**config.mk**
```make
export PLATFORM = asap7
export DESIGN_NAME = teclado_scan
export DESIGN_NICKNAME = d
export VERILOG_FILES = /design/src/rtl/teclado_scan.sv
export SDC_FILE = /design/constraint.sdc
export NUM_CORES = 1
export LEC_CHECK = 0
export CAP_MARGIN = 40
export CORE_MARGIN = 1
export CORE_UTILIZATION = 62
export CORNER = TC
export DETAILED_ROUTE_END_ITERATION = 6
export DONT_BUFFER_PORTS = 1
export GPL_ROUTABILITY_DRIVEN = 0
export PLACE_DENSITY = 0.8
export SETUP_SLACK_MARGIN = 30.0
export SYNTH_ARGS = -nofsm -noshare
export SYNTH_HDL_FRONTEND = slang
export SYNTH_SLANG_ARGS = --single-unit
```
**constraint.sdc**
```tcl
# times in ps, capacitances in fF
create_clock -name clk -period 377 [get_ports clk]
set_clock_uncertainty 15 [all_clocks]
set_input_delay 75.4 -clock clk [delete_from_list [all_inputs] [get_ports clk]]
set_output_delay 75.4 -clock clk [all_outputs]
set_load 5 [all_outputs]
```
**src/rtl/teclado_scan.sv**
```systemverilog
// teclado_scan: 4x4 matrix keypad scanner with debounce, one key event per press
//   optional auto-repeat while a key is held: define TECLADO_REPEAT_EN
//   clk           : system clock
//   rst           : synchronous active-high reset
//   row_n[3:0]    : keypad rows, active-low, asynchronous to clk
//   col_n[3:0]    : column drive, active-low, exactly one bit low
//   key_valid     : one-cycle pulse marking a key event
//   key_code[3:0] : code of the last accepted key
module teclado_scan #(
  parameter int SCAN_CYCLES     = 1,
  parameter int DEBOUNCE_CYCLES = 20,
  parameter int REPEAT_DELAY    = 1000,
  parameter int REPEAT_PERIOD   = 250
) (
  input  logic       clk,
  input  logic       rst,
  input  logic [3:0] row_n,
  output logic [3:0] col_n,
  output logic       key_valid,
  output logic [3:0] key_code
);
  localparam int M1 = SCAN_CYCLES > DEBOUNCE_CYCLES ? SCAN_CYCLES : DEBOUNCE_CYCLES;
  localparam int M2 = REPEAT_DELAY > REPEAT_PERIOD ? REPEAT_DELAY : REPEAT_PERIOD;
  localparam int CW = $clog2(M1 > M2 ? M1 : M2) + 1;
  localparam logic [CW-1:0] ONE = CW'(1);
  localparam logic [CW-1:0] SCAN_LAST = CW'(SCAN_CYCLES - 1);
  localparam logic [CW-1:0] DEB_LAST = CW'(DEBOUNCE_CYCLES - 1);
  localparam logic [1:0] SCAN = 2'd0, DEBOUNCE = 2'd1, EMIT = 2'd2, RELEASE = 2'd3;
  localparam logic [63:0] KMAP = 64'hDF0E_C987_B654_A321;
  logic [3:0] s1, rs, col_d1, col_d2, pat;
  logic [1:0] state, row_idx, col_idx, rs_idx, tag_idx;
  logic [CW-1:0] scnt, dcnt, dcnt_inc;
  logic one_low, stale;
  // col_d2 is the column that was driven when the current rs sample was taken
  always_comb begin
    one_low = $countones(~rs) == 1;
    rs_idx = !rs[0] ? 2'd0 : !rs[1] ? 2'd1 : !rs[2] ? 2'd2 : 2'd3;
    tag_idx = !col_d2[0] ? 2'd0 : !col_d2[1] ? 2'd1 : !col_d2[2] ? 2'd2 : 2'd3;
    pat = ~(4'b0001 << row_idx);
    stale = col_d2 != col_n;
    dcnt_inc = &dcnt ? dcnt : dcnt + ONE;
  end
  // After freezing col_n on the detected column, the samples still in the
  // synchronizer belong to other columns; they advance time but cannot abort.
  always_ff @(posedge clk)
    if (rst) begin
      s1 <= 4'hF;
      rs <= 4'hF;
      col_d1 <= 4'b1110;
      col_d2 <= 4'b1110;
      col_n <= 4'b1110;
      state <= SCAN;
      row_idx <= '0;
      col_idx <= '0;
      scnt <= '0;
      dcnt <= '0;
      key_code <= 4'h0;
    end else begin
      s1 <= row_n;
      rs <= s1;
      col_d1 <= col_n;
      col_d2 <= col_d1;
      case (state)
        SCAN:
          if (one_low) begin
            row_idx <= rs_idx;
            col_idx <= tag_idx;
            col_n <= ~(4'b0001 << tag_idx);
            scnt <= '0;
            dcnt <= '0;
            state <= DEBOUNCE;
          end else if (scnt >= SCAN_LAST) begin
            scnt <= '0;
            col_n <= {col_n[2:0], col_n[3]};
          end else
            scnt <= scnt + ONE;
        DEBOUNCE:
          if (stale)
            dcnt <= dcnt_inc;
          else if (rs != pat)
            state <= SCAN;
          else if (dcnt >= DEB_LAST) begin
            state <= EMIT;
            key_code <= KMAP[{row_idx, col_idx, 2'b00} +: 4];
          end else
            dcnt <= dcnt_inc;
        EMIT: begin
          state <= RELEASE;
          dcnt <= '0;
        end
        RELEASE:
          if (rs != 4'hF)
            dcnt <= '0;
          else if (dcnt >= DEB_LAST) begin
            dcnt <= '0;
            state <= SCAN;
          end else
            dcnt <= dcnt_inc;
        default: state <= SCAN;
      endcase
    end
`ifdef TECLADO_REPEAT_EN
  localparam logic [CW-1:0] RD_LAST = CW'(REPEAT_DELAY - 1);
  localparam logic [CW-1:0] RP_LAST = CW'(REPEAT_PERIOD - 1);
  logic [CW-1:0] rcnt;
  logic rfirst, rep_hit, held;
  always_comb begin
    held = state == RELEASE && rs == pat;
    rep_hit = held && rcnt == (rfirst ? RD_LAST : RP_LAST);
    key_valid = state == EMIT || rep_hit;
  end
  always_ff @(posedge clk)
    if (rst || !held) begin
      rcnt <= '0;
      rfirst <= 1'b1;
    end else if (rep_hit) begin
      rcnt <= '0;
      rfirst <= 1'b0;
    end else
      rcnt <= &rcnt ? rcnt : rcnt + ONE;
`else
  always_comb key_valid = state == EMIT;
`endif
endmodule

```
Word-level counts from Yosys, hierarchy flattened. Index checks and enable logic that the tools add are counted.

Flip-flop bits (word level): 41. Input port bits: 6. Word-level logic and storage cells: 65.

$add $sub $neg: 4. Order comparisons: 1. Eq/ne operators: 14. Shifts and indexed selects: 3. Multiplexer cells: 22. Bitwise operators: 5. Reductions and logical operators: 6.

Operators with widths (number): $mux W11 (7); $shiftx A64 B7 Y4 const A (1); $pmux W11 S4 (1); $mux W2 (10); $not A4 Y4 (3); $add A11 B1 Y11 const B (1); $ge A11 B5 Y1 const B (1); $reduce_and A11 Y1 (1); $ne A3 B3 Y1 const B (3); $ne A2 B2 Y1 const B (4); $ne A4 B4 Y1 (2); $pmux W2 S4 (1); $shl A1 B2 Y4 const A (2); $reduce_and A5 Y1 (1); $add A1 B1 Y2 (2); $eq A2 B2 Y1 const B (2); $mux W4 (1); $ne A4 B4 Y1 const B (1); $reduce_and A4 Y1 (1); $add A2 B2 Y3 (1); $eq A3 B1 Y1 const B (1); $reduce_and A3 Y1 (1); $eq A2 B1 Y1 const B (1); $logic_not A2 Y1 (1); 3 further kinds (5).

Depth between registers and ports, before layout. Gate-level depths: netlist (run 1).

Word-level depth: 6. Mapped depth: 9. Mapped depth without buffers: 7.

Least setup slack after synthesis (run 1). Ideal clock, no wire load.

Kind: register -> register. Start point: register row_idx[1]. End point: register dcnt[9]. Library setup time: 21.3 ps. Arrival: 276.3 ps. Slack: 64.4 ps. Cell stages (with the launch flop): 9. Path buffers: 1. Period minus slack after synthesis: 312.6 ps. Cells stage by stage: DFFHQNx1 -> INVx2 -> OR3x1 -> AO21x1 -> AO21x2 -> AO32x1 -> BUFx6f -> OR3x1 -> AOI21x1.

Word-level cells in the longest chain between the ends: 5.

RTL lines: start, declared (RTL line 31) `logic [1:0] state, row_idx, col_idx, rs_idx, tag_idx;`; start signal, assigned (RTL line 66) `row_idx <= rs_idx;`; $shl A1 B2 Y4 (RTL line 39) `pat = ~(4'b0001 << row_idx);`; $not A4 Y4 (RTL line 39); $ne A4 B4 Y1 (RTL line 80) `else if (rs != pat)`; $ne A3 B3 Y1 (no line); $reduce_and A3 Y1 (no line); end signal, assigned (RTL line 79) `dcnt <= dcnt_inc;`; end signal, assigned (RTL line 86) `dcnt <= dcnt_inc;`; end signal, assigned (RTL line 98) `dcnt <= dcnt_inc;`; end, declared (RTL line 32) `logic [CW-1:0] scnt, dcnt, dcnt_inc;`.

No other way between the ends. A chain may end at the register's enable or synchronous reset.

Final worst setup path (run 1).
Start point: register rs[1]. End point: register dcnt[1].

Word-level cells in the longest chain between the ends: 6. Elaborated cells on any way between the ends: 11.

RTL lines: start, declared (RTL line 30) `logic [3:0] s1, rs, col_d1, col_d2, pat;`; start signal, assigned (RTL line 48) `rs <= 4'hF;`; start signal, assigned (RTL line 60) `rs <= s1;`; $not A4 Y4 (RTL line 36) `one_low = $countones(~rs) == 1;`; $add A1 B1 Y2 (not written as such) (RTL line 36); $add A2 B2 Y3 (not written as such) (RTL line 36); $eq A3 B1 Y1 (RTL line 36); $ne A2 B2 Y1 (no line); $reduce_and A3 Y1 (no line).

Several ways; a longest one is shown, not always the timed one.

==> results of run 1 <==
[cell usage in the layout, fill, tap and decap left out, drive strengths merged, types with 2 or more instances in the layout]
cell / count
AND2: 6
AND3: 12
AND4: 3
AO21: 25
AO221: 2
AO32: 5
AOI21: 4
BUF: 13
DFFHQN: 41
INV: 36
NAND2: 24
NOR2: 8
OA211: 13
OAI21: 5
OR2: 9
OR3: 18
OR4: 7
XOR2: 4
[repair_timing]
action / CTS / global route
gates resized for setup: 0 / 1
hold endpoints to repair: 5 / 2
setup buffers: 0 / 0
endpoints found under the setup margin: 0 / 11
hold buffers: 2 / 2
[cell families (layout without fill, tap and decap cells)]
group | count (synthesis) | count (layout) | share of synthesized area [%]
simple gates | 89 | 89 | 27.5
flops | 41 | 41 | 40.6
compound gates | 58 | 58 | 21.4
buf+inv | 40 | 49 | 7.68
xor+xnor | 5 | 5 | 2.77
[cells in the mapped netlist (all sizes together), types with 5 or more instances]
library cell	instances
DFFHQN	41
INV	33
AO21	25
NAND2	24
OR3	18
OA211	13
AND3	12
OR2	9
NOR2	8
BUF	7
OR4	7
AND2	6
AO32	5
OAI21	5
[layer usage]
metal,vias up,share of wire (%),global-route usage (%)
M1,818,-,-
M2,1045,40,16.0
M3,81,50,14.8
M4,8,9.2,2.85
M5,0,1.3,1.83
M6,0,0,0
M7,-,0,0
[power groups by stage]
stage | Sequential (mW) | Combinational (mW) | Clock [mW]
global route | 0.153 | 0.0769 | 0.0667
floorplan | 0.157 | 0.0689 | 0
global placement | 0.158 | 0.0719 | 0
finish | 0.152 | 0.0734 | 0.0629
CTS | 0.152 | 0.0729 | 0.0640
detailed placement | 0.158 | 0.0720 | 0
[cell type report]
| type | instances | area (sq um) |
|---|---|---|
| clock buffers | 5 | 0.365 |
| clock inverters | 3 | 0.262 |
| inverters | 33 | 1.50 |
| well taps | 50 | 1.46 |
| repair buffers | 8 | 0.642 |
| multi-input cells | 152 | 15.2 |
| fillers | 261 | 14.9 |
| flip-flops and latches | 41 | 12.0 |
[flip-flops by register name, indices dropped and copies added (netlist names)]
name and cells:
col_d1 4, col_d2 4, col_idx 2, col_n 4
dcnt 11, key_code 4, row_idx 2, rs 4
s1 4, state 2
[through the flow]
step	setup slack, ps	area, sq um	power [mW]
4_1_cts	30.6	31.3	0.289
3_5_place_dp	35.0	30.5	0.230
2_1_floorplan	64.4	29.4	0.226
3_3_place_gp	36.4	30.5	0.230
6_report	45.7	31.4	0.289
5_1_grt	36.4	31.4	0.297
[worst min path at each step]
stage,to,slack [ps]
after floorplan,rs[3]$_SDFF_PP1_,29
after global placement,rs[3]$_SDFF_PP1_,29
after detailed placement,rs[3]$_SDFF_PP1_,30
after CTS,s1[2]$_SDFF_PP1_,3
after global routing,s1[1]$_SDFF_PP1_,0.1
final,s1[1]$_SDFF_PP1_,3
==> run_results.csv, run 1 <==
group,metric,value,unit
status,status,"finished clean",
power,power_leakage,26.4,nW
critical_path,r2r-end,"dcnt[1]$_SDFFE_PP0P_",
yosys,yosysUniqueCellTypes,31,
layout,fin_util,67.9,%
layout,fin_cells,292,
timing,final.setup.tns,0,ps
yosys,async_flop_share,0,%
routing,routedLengthm2,177,um
yosys,synth_ff_type,"DFFHQNx1",
critical_path,worst-path-stages,6,
timing,worstMarginPinSlew,107,ps
yosys,synth.area.top_cells,"DFFHQNx1 (41%), AO21x1 (7.1%), NAND2x1 (7.1%), OR3x1 (5.3%), OA211x2 (5.2%)",
timing,grt_setup_unrepaired,"false",
critical_path,cp-endpoint,"dcnt[1]$_SDFFE_PP0P_",
timing,fin_crit_sh,87.9,%
clocking,cts-root-buf,"BUFx2",
clocking,numCtsBuffers,5,
yosys,avgSynthCellArea,0.126,sq um
hold_path,min_from,"row_n[1]",
clocking,cts.htree.levels,2,
critical_path,cp_top_family,"compound AO/OA/AOI/OAI gates",
critical_path,required,417,ps
critical_path,crit_chain,"INVx1, OR4x2, AND3x1, AO32x2, AO21x1, AO32x1",
timing,hold_violations,0,
critical_path,r2r-start,"rs[1]$_SDFF_PP1_",
timing,drv_slew,0,
routing,vias,1952,
clocking,cts_sinks,41,
placed_design,placedCellCount,280,
critical_path,cpPeakStageDelay,75,ps
hold_path,hp-class,"in -> reg",
routing,wl,448,um
timing,timing.slew.headroom,66.6,%
critical_path,crit_start,"rs[1]$_SDFF_PP1_",
die,die_w,8.89,um
routing,dr_wl_m4,41,um
yosys,ys_ff_latch,41,
critical_path,slowest_stage,"DFFHQNx1",
grt,grt_pass1_vias,1784,
timing,setup_viol,0,
clocking,clockBufferDepth,2,
routing,wl_per_cell,1.53,um
power,power.density,9190,nW/um^2
hold_path,whs_path_depth,1,
power,power_frac_comb,25.4,%
critical_path,cp_max_fo,12,
critical_path,reg2reg_depth,6,
die,initial_core_util,63.6,%
yosys,synth_area,29.4,sq um
layout,syn_to_final_growth,6.74,%
routing,drt.antenna.violating_nets,0,
critical_path,path_buf_inv,1,
yosys,postSynthCellCount,233,
clocking,cts_tree,"built",
power,p_seq_share,52.8,%
clocking,clkTransAtPathRegs,43,ps
critical_path,r2r_slack,46,ps
die,die_h,8.89,um
grt,grt_max_degree,29,
critical_path,critPathKind,"reg -> reg",
power,pwr-share-clk,21.8,%
timing,clock.fmax,3020,MHz
routing,wl_m3,223,um
layout,drive_gt1_share,25.2,%
grt,grtUsageTotal,7.31,%
die,ioPinCount,15,
power,switching_power,0.0950,mW
timing,period_needed,331,ps
yosys,ys_seq_area_share,40.6,%
routing,dr.pass1.iters,3,
yosys,synth_top_area_share,40.6,%
power,p_int,0.194,mW
power,ir_drop,2.04,mV
placed_design,dp_hpwl,330,um
layout,insertedDiodeCount,0,
routing,drc,0,
yosys,yosys_warnings,1,
critical_path,startpoint_type,"flip-flop",
critical_path,setup.worst_path.end_class,"flip-flop",
die,core,46.3,sq um
timing,holdWs,2.81,ps
job,drv_cap,0,
yosys,synth_largest_area_cell,"DFFHQNx1",
die,fp-row-count,25,
grt,gr-total-overflow,0,
critical_path,cp.arrival,371,ps
die,dieArea,79.0,sq um
layout,layout.nets,247,
routing,drt_iter0_markers,60,
grt,grt_pass1_wl,744,um
clocking,clock_latency,56,ps
routing,drt-vias-per-instance,6.68,
power,swShare,32.9,%
placed_design,port_buffers,0,
yosys,synth.net_count,239,
Power figures use the tool's default switching activity.
==> run 2, diff against run 1 <==
Settings changed: CORE_MARGIN 1 to 1.2, PLACE_DENSITY 0.8 to 0.83, TNS_END_PERCENT from default to 50.
==> run 2 against run 1 <==
Effect of this change: via count rose by 3.3%; setup slack got worse by 4.8 ps; fmax fell by 1.4%; clock power rose by 67%; critical path depth rose by 1; largest power group unchanged.
==> run_results.csv, run 2 (synthesis gave the netlist of run 1 again) <==
group,metric,value,unit
layout,layout_common_cells,"DFFHQNx1 (41), INVx1 (29), NAND2x1 (24), AO21x1 (24), OR3x1 (18)",
critical_path,crit_chain,"INVx2, OR3x1, AO21x1, AO21x2, AO32x2, OR3x1, AOI21x1",
layout,largest_register,"dcnt",
timing,drv_slew,0,
timing,fin_crit_sh,89.2,%
hold_path,hp-class,"in -> reg",
die,die_h,9.29,um
routing,drc,0,
critical_path,cp_top_family,"compound AO/OA/AOI/OAI gates",
placed_design,port_buffers,0,
timing,clock.fmax,2970,MHz
power,power.density,10500,nW/um^2
layout,largest_register_ffs,11,
grt,grt_pass1_vias,1831,
grt,gr-total-overflow,0,
timing,timing.slew.headroom,67.3,%
placed_design,dp_hpwl,352,um
timing,period_needed,336,ps
power,pwr-share-clk,31.7,%
routing,vias,2017,
critical_path,cp.arrival,362,ps
layout,syn_to_final_growth,7.13,%
clocking,clockBufferDepth,2,
critical_path,critPathKind,"reg -> reg",
timing,final.setup.tns,0,ps
timing,worstMarginPinSlew,105,ps
power,swShare,28.4,%
die,core,44.1,sq um
critical_path,path_buf_inv,1,
routing,wl_per_cell,1.67,um
clocking,cts_tree,"built",
power,p_seq_share,46.2,%
clocking,clkTransAtPathRegs,38,ps
routing,dr.pass1.iters,4,
critical_path,cp_max_fo,12,
grt,grt_max_degree,29,
critical_path,setup.worst_path.end_class,"flip-flop",
layout,drive_gt1_share,23.6,%
power,ir_drop,2.44,mV
clocking,cts.htree.levels,2,
die,initial_core_util,66.8,%
die,fp-row-count,24,
routing,drt.antenna.violating_nets,0,
clocking,cts-root-buf,"BUFx2",
critical_path,cpPeakStageDelay,82,ps
placed_design,dp_slack,32.2,ps
timing,holdWs,5.41,ps
layout,layout.nets,242,
power,power_frac_comb,22.2,%
layout,insertedDiodeCount,0,
layout,fin_util,71.5,%
timing,setup_viol,0,
timing,hold_violations,0,
die,die_w,9.29,um
power,switching_power,0.0939,mW
critical_path,startpoint_type,"flip-flop",
clocking,cts_setup_buffers,0,
timing,setup_ws,40.8,ps
routing,wl,477,um
clocking,cts_sinks,41,
routing,drt-vias-per-instance,7.08,
clocking,clock_latency,55,ps
power,power_leakage,26.7,nW
layout,final_common_cell,"DFFHQNx1",
routing,drt_iter0_markers,64,
grt,grt_pass1_wl,807,um
job,drv_cap,0,
timing,grt_setup_unrepaired,"false",
status,status,"finished clean",
die,ioPinCount,15,
placed_design,dpl_cell_area,30.2,sq um
critical_path,slowest_stage,"DFFHQNx1",
power,p_int,0.237,mW
die,dieArea,86.3,sq um
critical_path,required,402,ps
critical_path,path_common_cell,"OR3x1",
grt,grtUsageTotal,7.07,%
clocking,numCtsBuffers,5,
layout,final_cell_area,31.5,sq um
[run 2: path summary, 6_finish.rpt]
kind                                 from                    end  slack, ps  cells past startpoint
setup / recovery  row_idx[1]$_SDFFE_PP0P_  dcnt[10]$_SDFFE_PP0P_         41                      7
hold / removal                   row_n[2]       s1[2]$_SDFF_PP1_          5                      1
setup reg to reg  row_idx[1]$_SDFFE_PP0P_  dcnt[10]$_SDFFE_PP0P_         41                      7
hold reg to reg      col_d1[3]$_SDFF_PP1_   col_d2[3]$_SDFF_PP1_         29                      1
[run 2: what timing repair did]
action,4_1_cts,5_1_grt
endpoints found under the setup margin,5,0
hold buffers,1,1
endpoints found under the hold margin,5,1
gates resized for setup,1,0
[run 2: worst reg2reg max path, delay by kind of cell, from the launching register on]
family                 cells  stage delay [ps]
AO/OA/AOI/OAI              4              125
flip-flops                 1               82
AND/OR/NAND/NOR            2               75
buffers and inverters      1               25
[run 2: cell type report]
class | count | area, sq um
Fill cell | 230 | 12.6
Sequential cell | 41 | 12.0
Clock buffer | 8 | 1.21
Timing Repair Buffer | 3 | 0.233
Inverter | 33 | 1.50
Multi-Input combinational cell | 152 | 15.2
Tap cell | 48 | 1.40
[run 2: per-stage QoR]
stage / power [mW] / instances
6_report: 0.331 / 285
5_1_grt: 0.339 / 285
4_1_cts: 0.331 / 284
3_5_place_dp: 0.230 / 275
3_3_place_gp: 0.228 / 275
2_1_floorplan: 0.226 / 233
[run 2: power by group through the flow]
| stage | registers (mW) | clock network [mW] | logic (mW) |
|---|---|---|---|
| final | 0.153 | 0.105 | 0.0734 |
| after global routing | 0.154 | 0.108 | 0.0768 |
| after CTS | 0.153 | 0.105 | 0.0728 |
| after detailed placement | 0.159 | 0 | 0.0717 |
| after global placement | 0.158 | 0 | 0.0702 |
| after floorplan | 0.157 | 0 | 0.0689 |
[run 2: layer usage]
layer,global-route usage [%],vias to the layer above,routed length [um]
M4,2.75,9,43
M5,1.50,0,7
M6,0,0,0
M1,-,808,-
M3,15.0,115,255
M7,0,-,0
M2,14.7,1085,171
==> run 3, diff against run 2 <==
Settings changed: ABC_AREA from default to 1, CORE_UTILIZATION 62 to 63, PLACE_DENSITY 0.83 to 0.84.
==> run 3 against run 2 <==
Effect of this change: sequential share of layout area is 7.3 points lower; synthesized area grew 26%; die area rose by 18%; design area is 24% higher; clock-buffer cell count shrank 2; critical path type unchanged; first-iteration DRC count shrank 41%; highest routed layer unchanged; clock power fell by 15%; register-to-register slack improved by 9.7 ps.
==> run_results.csv, run 3 <==
group,metric,value,unit
routing,drc,0,
timing,drv_slew,0,
routing,drt-vias-per-instance,6.40,
timing,final.setup.tns,0,ps
clocking,clkTransAtPathRegs,41,ps
die,fp-row-count,27,
status,status,"finished clean",
routing,vias,2316,
layout,fin_util,70.3,%
yosys,synth_area,37.2,sq um
clocking,cts-root-buf,"BUFx2",
layout,syn_to_final_growth,4.94,%
layout,insertedDiodeCount,0,
yosys,synth.net_count,310,
layout,largest_register_ffs,11,
routing,wl,541,um
clocking,cts_setup_buffers,0,
die,core,55.5,sq um
critical_path,required,402,ps
layout,final_cell_area,39.0,sq um
timing,setup_viol,0,
routing,drt_iter0_markers,38,
grt,grt_pass1_wl,925,um
power,ir_drop,2.87,mV
die,die_w,10.1,um
critical_path,cp_max_fo,11,
timing,period_needed,326,ps
yosys,synthTopCellsByCount,"NAND2x1 (48), INVx1 (45), DFFHQNx1 (41)",
yosys,avgSynthCellArea,0.122,sq um
grt,grtUsageTotal,7.01,%
yosys,synth.area.top_cells,"DFFHQNx1 (32%), NAND2x1 (11%), AOI21x1 (9.1%), NOR2x1 (8.2%), OAI21x1 (7.5%)",
routing,wl_per_cell,1.49,um
critical_path,startpoint_type,"flip-flop",
layout,layout_common_cells,"NAND2x1 (48), INVx1 (45), DFFHQNx1 (40)",
die,initial_core_util,67.0,%
placed_design,dpl_cell_area,37.9,sq um
timing,clock.fmax,3060,MHz
critical_path,cpPeakStageDelay,89,ps
critical_path,slowest_stage,"DFFHQNx1",
power,p_total,0.354,mW
yosys,yosysUniqueCellTypes,29,
layout,nFillCells,286,
critical_path,cp_top_family,"flip-flops",
critical_path,cp.arrival,351,ps
die,die_h,10.1,um
job,drv_cap,0,
timing,worstMarginPinSlew,118,ps
layout,fin_cells,362,
clocking,cts.htree.levels,2,
die,dieArea,102,sq um
critical_path,critPathKind,"reg -> reg",
placed_design,placedCellCount,352,
yosys,ys_ff_latch,41,
power,power.density,9070,nW/um^2
routing,drt.antenna.violating_nets,0,
hold_path,hp-class,"in -> reg",
layout,largest_register,"dcnt",
yosys,synth_top_area_share,32.1,%
grt,gr-total-overflow,0,
timing,holdWs,2.57,ps
critical_path,setup.worst_path.end_class,"flip-flop",
power,power_leakage,30.6,nW
yosys,synth_largest_area_cell,"DFFHQNx1",
timing,setup_ws,50.5,ps
layout,layout.nets,313,
yosys,synth.most_common_cell,"NAND2x1",
placed_design,dp_hpwl,415,um
die,ioPinCount,15,
clocking,cts_tree,"built",
clocking,clock_latency,56,ps
yosys,yosys_warnings,1,
yosys,synth_ff_type,"DFFHQNx1",
timing,grt_setup_unrepaired,"false",
critical_path,crit_chain,"INVx1, AOI21x1, NOR2x1, NAND2x1, OAI21x1, NAND2x1, AOI21x1, BUFx3, NAND2x1, AOI21x1",
yosys,ys_seq_area_share,32.1,%
timing,timing.slew.headroom,63.1,%
clocking,numCtsBuffers,5,
layout,final_common_cell,"NAND2x1",
yosys,postSynthCellCount,304,
yosys,async_flop_share,0,%
clocking,clockBufferDepth,2,
timing,fin_crit_sh,86.6,%
layout,drive_gt1_share,17.2,%
timing,hold_violations,0,
routing,dr.pass1.iters,4,
placed_design,dp_slack,47.5,ps
clocking,cts_sinks,41,
critical_path,path_buf_inv,2,
grt,grt_max_degree,16,
grt,grt_pass1_vias,2098,
placed_design,port_buffers,0,
==> run 3: cell types whose count changed after synthesis, sizes merged, moves of 7 or more <==
| cell | before | now |
|---|---|---|
| INV | 33 | 49 |
| OA21 | 0 | 7 |
| OR3 | 18 | 5 |
| NAND2 | 24 | 53 |
| OAI21 | 5 | 24 |
| AO21 | 25 | 11 |
| NOR2 | 8 | 39 |
| AOI21 | 4 | 29 |
| OR4 | 7 | 0 |
| AND3 | 12 | 0 |
| OA211 | 13 | 0 |
==> run 3: per-layer routing <==
| layer | GRT usage, % | up-vias | wire [um] | part of all wire [%] |
|---|---|---|---|---|
| M1 | - | 966 | - | - |
| M2 | 16.3 | 1229 | 206 | 38 |
| M3 | 13.9 | 109 | 266 | 49 |
| M4 | 2.14 | 12 | 54 | 10 |
| M5 | 1.67 | 0 | 13 | 2.4 |
| M6 | 0 | 0 | 0 | 0 |
| M7 | 0 | - | 0 | 0 |
==> run 3: worst reg2reg max path: cells and delay by family, from the launching register on <==
family                 cells  stage delay, ps
flip-flops                 1              89
buffers and inverters      2              81
AO/OA/AOI/OAI              4              68
AND/OR/NAND/NOR            4              58
==> run 3: timing repair <==
| item | 4_1_cts | 5_1_grt |
|---|---|---|
| resized for setup | 0 | 1 |
| endpoints found under the setup margin | 0 | 4 |
| hold buffers | 1 | 1 |
| endpoints found under the hold margin | 14 | 1 |
==> run 3: kinds of logic (layout without fill, tap and decap cells) <==
family	after synthesis	after routing	synth area share (%)
AO/OA/AOI/OAI	84	84	26.6
XOR/XNOR	8	8	3.53
flip-flops	41	41	32.1
AND/OR/NAND/NOR	112	112	28.5
buffers and inverters	59	63	9.21
==> run 3: worst paths after layout <==
kind | depth (start not counted) | slack [ps] | end | from
worst min-delay path | 1 | 3 | col_n[1]$_SDFFE_PP1P_ | rst
worst max-delay path | 10 | 51 | dcnt[4]$_SDFFE_PP0P_ | row_idx[1]$_SDFFE_PP0P_
worst min register to register | 1 | 25 | col_d2[1]$_SDFF_PP1_ | col_d1[1]$_SDFF_PP1_
worst max register to register | 10 | 51 | dcnt[4]$_SDFFE_PP0P_ | row_idx[1]$_SDFFE_PP0P_
==> run 3: where the power goes <==
| group | internal [mW] | total, mW | leakage [nW] | switching (mW) |
|---|---|---|---|---|
| clock network | 0.0426 | 0.0891 | 1.26 | 0.0465 |
| registers | 0.141 | 0.155 | 9.09 | 0.0139 |
| logic | 0.0391 | 0.110 | 20.2 | 0.0707 |
==> run 3: cell type report <==
cell class / instances / area (sq um) / share of cell area, %
Tap cell: 54 / 1.57 / 4.03
Clock inverter: 2 / 0.175 / 0.448
Timing Repair Buffer: 6 / 0.496 / 1.27
Inverter: 49 / 2.20 / 5.64
Sequential cell: 41 / 12.0 / 30.7
Multi-Input combinational cell: 204 / 21.8 / 55.9
Clock buffer: 6 / 0.802 / 2.05
